### src/rtl/knn_vote_select.sv
// K-nearest-neighbour selector: keeps the K smallest distances in a sorted list,
// then counts neighbour types and majority-votes the inferred type.
module knn_vote_select #(
  parameter int unsigned K      = 15,
  parameter int unsigned L      = 128,
  parameter int unsigned DIST_W = 32,
  parameter int unsigned TYPE_W = 3
) (
  input  logic              clk,
  input  logic              rst,
  input  logic              start,
  input  logic              in_valid,
  output logic              in_ready,
  input  logic [DIST_W-1:0] in_dist,
  input  logic [TYPE_W-1:0] in_type,
  input  logic              in_last,
  output logic              busy,
  output logic              done,
  output logic [TYPE_W-1:0] inferred_type
);

  localparam int unsigned NTypes  = 2 ** TYPE_W;
  localparam int unsigned MaxWalk = (K > NTypes) ? K : NTypes;
  localparam int unsigned IdxW    = $clog2(MaxWalk + 1);
  localparam int unsigned SmpW    = $clog2(L + 1);
  localparam int unsigned VoteW   = $clog2(K + 1);

  localparam logic [IdxW-1:0] LastEntry = IdxW'(K - 1);
  localparam logic [IdxW-1:0] LastBin   = IdxW'(NTypes - 1);
  localparam logic [SmpW-1:0] LastSmp   = SmpW'(L - 1);

  typedef enum logic [2:0] {StIdle, StCollect, StCount, StVote, StDone} state_e;

  state_e              state_q, state_d;
  logic [IdxW-1:0]     idx_q;
  logic [SmpW-1:0]     smp_q;
  logic [DIST_W-1:0]   dist_q [K];
  logic [DIST_W-1:0]   dist_d [K];
  logic [TYPE_W-1:0]   type_q [K];
  logic [TYPE_W-1:0]   type_d [K];
  logic [K-1:0]        valid_q, valid_d;
  logic [K-1:0]        le;
  logic [VoteW-1:0]    vote_q [NTypes];
  logic [VoteW-1:0]    best_cnt_q;
  logic [TYPE_W-1:0]   best_type_q;
  logic [TYPE_W-1:0]   inferred_q;
  logic                done_q;
  logic                accept, last_acc, clear_list;

  assign in_ready      = (state_q == StCollect) && !start;
  assign busy          = (state_q != StIdle);
  assign done          = done_q;
  assign inferred_type = inferred_q;

  assign accept     = in_valid && in_ready;
  assign last_acc   = accept && (in_last || (smp_q == LastSmp));
  assign clear_list = start && ((state_q == StIdle) || (state_q == StCollect));

  // Valid entries form a prefix, so le is a prefix mask and its edge is the insert slot.
  always_comb begin
    le = '0;
    for (int i = 0; i < K; i++) begin
      le[i] = valid_q[i] && (dist_q[i] <= in_dist);
    end
  end

  always_comb begin
    valid_d = valid_q;
    dist_d  = dist_q;
    type_d  = type_q;
    if (clear_list) begin
      valid_d = '0;
    end else if (accept) begin
      for (int i = K - 1; i > 0; i--) begin
        if (!le[i]) begin
          if (le[i-1]) begin
            dist_d[i]  = in_dist;
            type_d[i]  = in_type;
            valid_d[i] = 1'b1;
          end else begin
            dist_d[i]  = dist_q[i-1];
            type_d[i]  = type_q[i-1];
            valid_d[i] = valid_q[i-1];
          end
        end
      end
      if (!le[0]) begin
        dist_d[0]  = in_dist;
        type_d[0]  = in_type;
        valid_d[0] = 1'b1;
      end
    end
  end

  always_comb begin
    state_d = state_q;
    case (state_q)
      StIdle:    if (start) state_d = StCollect;
      StCollect: if (last_acc) state_d = StCount;
      StCount:   if (idx_q == LastEntry) state_d = StVote;
      StVote:    if (idx_q == LastBin) state_d = StDone;
      StDone:    state_d = StIdle;
      default:   state_d = StIdle;
    endcase
  end

  always_ff @(posedge clk) begin
    if (rst) begin
      state_q     <= StIdle;
      valid_q     <= '0;
      idx_q       <= '0;
      smp_q       <= '0;
      vote_q      <= '{default: '0};
      best_cnt_q  <= '0;
      best_type_q <= '0;
      inferred_q  <= '0;
      done_q      <= 1'b0;
    end else begin
      state_q <= state_d;
      valid_q <= valid_d;
      done_q  <= 1'b0;
      if (clear_list) begin
        smp_q <= '0;
      end else if (accept) begin
        smp_q <= smp_q + 1'b1;
      end
      case (state_q)
        StCollect: begin
          if (last_acc) begin
            idx_q  <= '0;
            vote_q <= '{default: '0};
          end
        end
        StCount: begin
          if (valid_q[idx_q]) begin
            vote_q[type_q[idx_q]] <= vote_q[type_q[idx_q]] + 1'b1;
          end
          if (idx_q == LastEntry) begin
            idx_q       <= '0;
            best_cnt_q  <= '0;
            best_type_q <= '0;
          end else begin
            idx_q <= idx_q + 1'b1;
          end
        end
        StVote: begin
          // Strictly greater keeps the lowest type index on a tie.
          if (vote_q[idx_q[TYPE_W-1:0]] > best_cnt_q) begin
            best_cnt_q  <= vote_q[idx_q[TYPE_W-1:0]];
            best_type_q <= idx_q[TYPE_W-1:0];
          end
          idx_q <= idx_q + 1'b1;
        end
        StDone: begin
          inferred_q <= best_type_q;
          done_q     <= 1'b1;
        end
        default: begin
        end
      endcase
    end
  end

  // List payload needs no reset; valid_q gates every use of it.
  always_ff @(posedge clk) begin
    dist_q <= dist_d;
    type_q <= type_d;
  end

endmodule

### config.mk
export PLATFORM = ihp-sg13g2
export DESIGN_NAME = knn_vote_select
export DESIGN_NICKNAME = d
export VERILOG_FILES = /design/src/rtl/knn_vote_select.sv
export SDC_FILE = /design/constraint.sdc
export NUM_CORES = 2
export LEC_CHECK = 0
export BUFFER_PORTS_ARGS = -buffer_cell sg13g2_buf_2
export CELL_PAD_IN_SITES_DETAIL_PLACEMENT = 1
export CELL_PAD_IN_SITES_GLOBAL_PLACEMENT = 1
export CORE_ASPECT_RATIO = 1.75
export CORE_MARGIN = 22
export CORE_UTILIZATION = 30
export CTS_CLUSTER_DIAMETER = 60
export DETAILED_ROUTE_END_ITERATION = 10
export GPL_ROUTABILITY_DRIVEN = 0
export HOLD_SLACK_MARGIN = 0.06
export PLACE_DENSITY_LB_ADDON = 0.1
export SLEW_MARGIN = 20
export SYNTH_ARGS = -nofsm -noshare
export SYNTH_HDL_FRONTEND = slang
export SYNTH_SLANG_ARGS = --single-unit
### constraint.sdc
create_clock -name clk -period 3 [get_ports clk]
set_clock_uncertainty 0.2 [all_clocks]
set_input_delay 0.6 -clock clk [delete_from_list [all_inputs] [get_ports clk]]
set_output_delay 0.6 -clock clk [all_outputs]
set_load 0.02 [all_outputs]
==> impl_metrics.xml <==
<?xml version="1.0" encoding="UTF-8"?>
<metrics>
  <group name="power">
    <metric name="power.share.switching" unit="%">27.2</metric>
    <metric name="power.internal" unit="mW">26.8</metric>
    <metric name="share_clk_of_total_power" unit="%">28.1</metric>
    <metric name="power_per_cell_area" unit="mW/mm^2">372</metric>
    <metric name="max-vdd-ir-drop" unit="mV">8.10</metric>
    <metric name="netSwitchingPower" unit="mW">10.0</metric>
    <metric name="combinationalPowerShare" unit="%">27.7</metric>
    <metric name="post-layout-total-power" unit="mW">36.9</metric>
    <metric name="power.share.sequential" unit="%">44.2</metric>
    <metric name="p_leak" unit="nW">10500</metric>
  </group>
  <group name="clock_network">
    <metric name="cts.sink_count" unit="">598</metric>
    <metric name="clkSlewWorstSetupHoldPaths" unit="ns">0.03</metric>
    <metric name="tritoncts.num_buffers" unit="">118</metric>
    <metric name="cts_htree_levels" unit="">4</metric>
    <metric name="ctsHoldBuffers" unit="">0</metric>
    <metric name="cts-root-to-sink-buffers" unit="">3</metric>
    <metric name="clk_root_buf" unit="">sg13g2_buf_16</metric>
    <metric name="cts_tree" unit="">built</metric>
    <metric name="worstSkewPairLatency" unit="ns">0.39</metric>
  </group>
  <group name="logic_synthesis">
    <metric name="syn-instance-count" unit="">4841</metric>
    <metric name="synth-main-ff-cell" unit="">sg13g2_dfrbpq_1</metric>
    <metric name="post_synthesis_instance_area" unit="sq mm">0.0796</metric>
    <metric name="synth_area_per_cell" unit="sq um">16.4</metric>
    <metric name="ys.warnings.count" unit="">1</metric>
    <metric name="number_of_synthesized_register_bits" unit="">598</metric>
    <metric name="synth_cell_type_count" unit="">41</metric>
    <metric name="synth.yosys.seq_area_share" unit="%">36.8</metric>
  </group>
  <group name="finish">
    <metric name="fillCellCount" unit="">18400</metric>
    <metric name="finish.net_count" unit="">6172</metric>
    <metric name="utilization" unit="%">37.5</metric>
    <metric name="post_route_cells_drive_above_1_share" unit="%">14.8</metric>
    <metric name="most_common_cell_after_layout_fill_and_taps_aside" unit="">sg13g2_mux2_1</metric>
    <metric name="mostFrequentLayoutCells" unit="">888 x sg13g2_mux2_1, 653 x sg13g2_buf_1, 598 x sg13g2_tiehi</metric>
    <metric name="area_growth" unit="%">24.6</metric>
  </group>
  <group name="critical_path">
    <metric name="cp.required" unit="ns">3.07</metric>
    <metric name="setup.worst_path.class" unit="">in -&gt; reg</metric>
    <metric name="reg2regPathDepth" unit="">19</metric>
    <metric name="critical_path_arrival" unit="ns">3.20</metric>
    <metric name="worst-path-max-fanout" unit="">8</metric>
    <metric name="critical_path.endpoint_type" unit="">flip-flop</metric>
    <metric name="ff2ff_setup_slack" unit="ns">-0.04</metric>
    <metric name="start_kind" unit="">primary input</metric>
  </group>
  <group name="sta">
    <metric name="setup_tns_final" unit="ns">-4.34</metric>
    <metric name="grt_setup_unrepaired" unit="">yes</metric>
    <metric name="drv_fanout" unit="">1</metric>
    <metric name="finalMaxSlewViolations" unit="">0</metric>
    <metric name="slew-limit-headroom" unit="%">61.2</metric>
    <metric name="finalHoldViolations" unit="">0</metric>
    <metric name="achievable-frequency" unit="GHz">0.320</metric>
    <metric name="final-setup-viol-count" unit="">79</metric>
    <metric name="slew_at_the_pin_closest_to_its_max_slew_limit" unit="ns">0.974</metric>
    <metric name="final_critical_path_required_period" unit="ns">3.13</metric>
    <metric name="post-route-worst-setup-slack" unit="ns">-0.129</metric>
    <metric name="post-route-period-util" unit="%">104</metric>
  </group>
  <group name="die">
    <metric name="floorplan.initialDensity" unit="%">30.1</metric>
    <metric name="taps" unit="">0</metric>
    <metric name="core_area" unit="sq mm">0.265</metric>
    <metric name="num_rows" unit="">180</metric>
    <metric name="ioPinCount" unit="">46</metric>
    <metric name="die-height" unit="microns">726</metric>
    <metric name="die-width" unit="microns">433</metric>
    <metric name="floorplan.die_area" unit="sq mm">0.314</metric>
  </group>
  <group name="route">
    <metric name="remaining_antenna_violation_count_after_routing" unit="">0</metric>
    <metric name="routed-wl-metal4" unit="microns">13400</metric>
    <metric name="drt_iter0_drc" unit="">2477</metric>
    <metric name="dr.pass1.iters" unit="">5</metric>
    <metric name="average_detailed_routed_wire_length_per_instance" unit="microns">41.4</metric>
    <metric name="avgViaCountPerCell" unit="">6.27</metric>
    <metric name="wl_metal2" unit="microns">156000</metric>
    <metric name="num_vias" unit="">39000</metric>
    <metric name="detail_route.drc_violations" unit="">0</metric>
    <metric name="wl_metal3" unit="microns">87900</metric>
    <metric name="drt_wl_total" unit="microns">257000</metric>
  </group>
  <group name="job">
    <metric name="max-cap-violations" unit="">0</metric>
  </group>
  <group name="grt">
    <metric name="grt_max_degree" unit="">17</metric>
    <metric name="gr-total-overflow" unit="">0</metric>
    <metric name="grt_first_pass_wirelength" unit="microns">355000</metric>
    <metric name="grt_use_total" unit="%">10.4</metric>
    <metric name="antenna_found_initial" unit="">5</metric>
    <metric name="number_of_global_route_vias_before_repair" unit="">39100</metric>
  </group>
  <group name="run_status">
    <metric name="failing_checks" unit="">max-fanout violations, negative setup slack</metric>
    <metric name="status" unit="">complete, but fails checks</metric>
  </group>
  <group name="min_path">
    <metric name="hold_path_depth" unit="">2</metric>
    <metric name="hold_class" unit="">reg -&gt; reg</metric>
  </group>
  <group name="placed_design">
    <metric name="io_buffers" unit="">45</metric>
    <metric name="dpl.hpwl" unit="microns">214000</metric>
  </group>
</metrics>
==> stage by stage <==
stage,hold slack [ns],setup slack [ns],cells,instance area [sq um]
4_1_cts,0.0609,-0.247,6161,97900
5_1_grt,0.0666,-0.406,6211,99200
3_3_place_gp,0.0881,-1.08,5951,89900
6_report,0.0998,-0.129,6212,99200
3_5_place_dp,0.0956,-1.08,5953,89900
2_1_floorplan,0.0711,0.442,5438,84000
==> logic make-up after synthesis <==
logic type | count (synthesis) | synth area share (%)
mux | 911 | 21.3
flops | 598 | 36.8
buf+inv | 888 | 11.2
simple gates | 1390 | 15.9
other cells | 1 | 0.00911
xor+xnor | 229 | 4.17
compound gates | 824 | 10.5
==> timing repair <==
item	CTS	global route
resized for setup	122	130
pin swaps	27	56
endpoints found under the setup margin	349	422
setup buffers	19	64
==> power by group through the flow <==
stage | Combinational (mW) | Sequential, mW | Clock, mW
after floorplan | 8.13 | 14.8 | 0
after global placement | 9.84 | 16.4 | 0
after detailed placement | 9.95 | 16.4 | 0
after CTS | 10.1 | 16.3 | 10.4
after global routing | 11.1 | 16.6 | 10.8
final | 10.2 | 16.3 | 10.3
==> flip-flops by register name, summed over array words and instances, names as in the netlist <==
signal	flops
best_cnt_q	4
best_type_q	3
done	1
valid_q	15
inferred_type	3
smp_q	8
dist_q	480
type_q	45
idx_q	4
state_q	3
vote_q	32
==> path summary, 6_finish.rpt <==
kind	to	startpoint
max	dist_q[20]	in_dist[31]
max reg2reg	dist_q[107]	dist_q[156]
min reg2reg	vote_q[27]	vote_q[27]
min	vote_q[27]	vote_q[27]
==> critical path: stages <==
cell	delay, ns
sg13g2_buf_2	0.09
sg13g2_buf_8	0.11
sg13g2_buf_2	0.13
sg13g2_buf_4	0.15
sg13g2_nand2b_1	0.11
sg13g2_and4_1	0.15
sg13g2_nand4_1	0.12
sg13g2_buf_4	0.11
sg13g2_or4_1	0.27
sg13g2_buf_2	0.17
sg13g2_a21oi_2	0.20
sg13g2_nor4_2	0.15
sg13g2_nor2_1	0.18
sg13g2_buf_4	0.22
sg13g2_buf_4	0.16
sg13g2_mux2_1	0.17
sg13g2_mux2_1	0.11
==> synth_stat cells (21+ instances only) <==
cell,instances,share of area [%]
sg13g2_mux2_1,888,20
sg13g2_dfrbpq_1,598,37
sg13g2_buf_1,385,3.5
sg13g2_o21ai_1,331,3.8
sg13g2_nand2b_1,218,2.5
sg13g2_nor2b_1,218,2.5
sg13g2_nor2_1,210,1.9
sg13g2_a21oi_1,200,2.3
sg13g2_nand2_1,194,1.8
sg13g2_inv_1,166,1.1
sg13g2_a22oi_1,161,2.2
sg13g2_nand3_1,132,1.5
sg13g2_buf_2,121,1.4
sg13g2_xnor2_1,120,2.2
sg13g2_xor2_1,109,2.0
sg13g2_buf_8,103,3.1
sg13g2_buf_4,93,1.7
sg13g2_a221oi_1,81,1.5
sg13g2_nor3_1,81,0.92
sg13g2_nand4_1,77,1.1
sg13g2_and2_1,72,0.82
sg13g2_nor4_1,53,0.72
sg13g2_a21o_1,50,0.80
sg13g2_nand3b_1,50,0.80
sg13g2_mux4_1,23,1.1
sg13g2_or2_1,21,0.24
==> routing by layer <==
metal / GRT usage [%] / part of all wire, %
Metal2: 29.8 / 61
Metal3: 12.7 / 34
Metal4: 0.889 / 5.2
Metal5: 0 / 0.0023
==> cell type report <==
type / instances / area, sq um / share of cell area, %
Antenna cell: 1 / 5.44 / 0.00549
Clock buffer: 151 / 6500 / 6.55
Clock inverter: 48 / 377 / 0.380
Inverter: 180 / 1030 / 1.04
Multi-Input combinational cell: 3354 / 41700 / 42.1
Sequential cell: 598 / 29300 / 29.5
Tie cell: 598 / 4340 / 4.37
Timing Repair Buffer: 1282 / 15900 / 16.1
(Power assumes the default switching activity.)
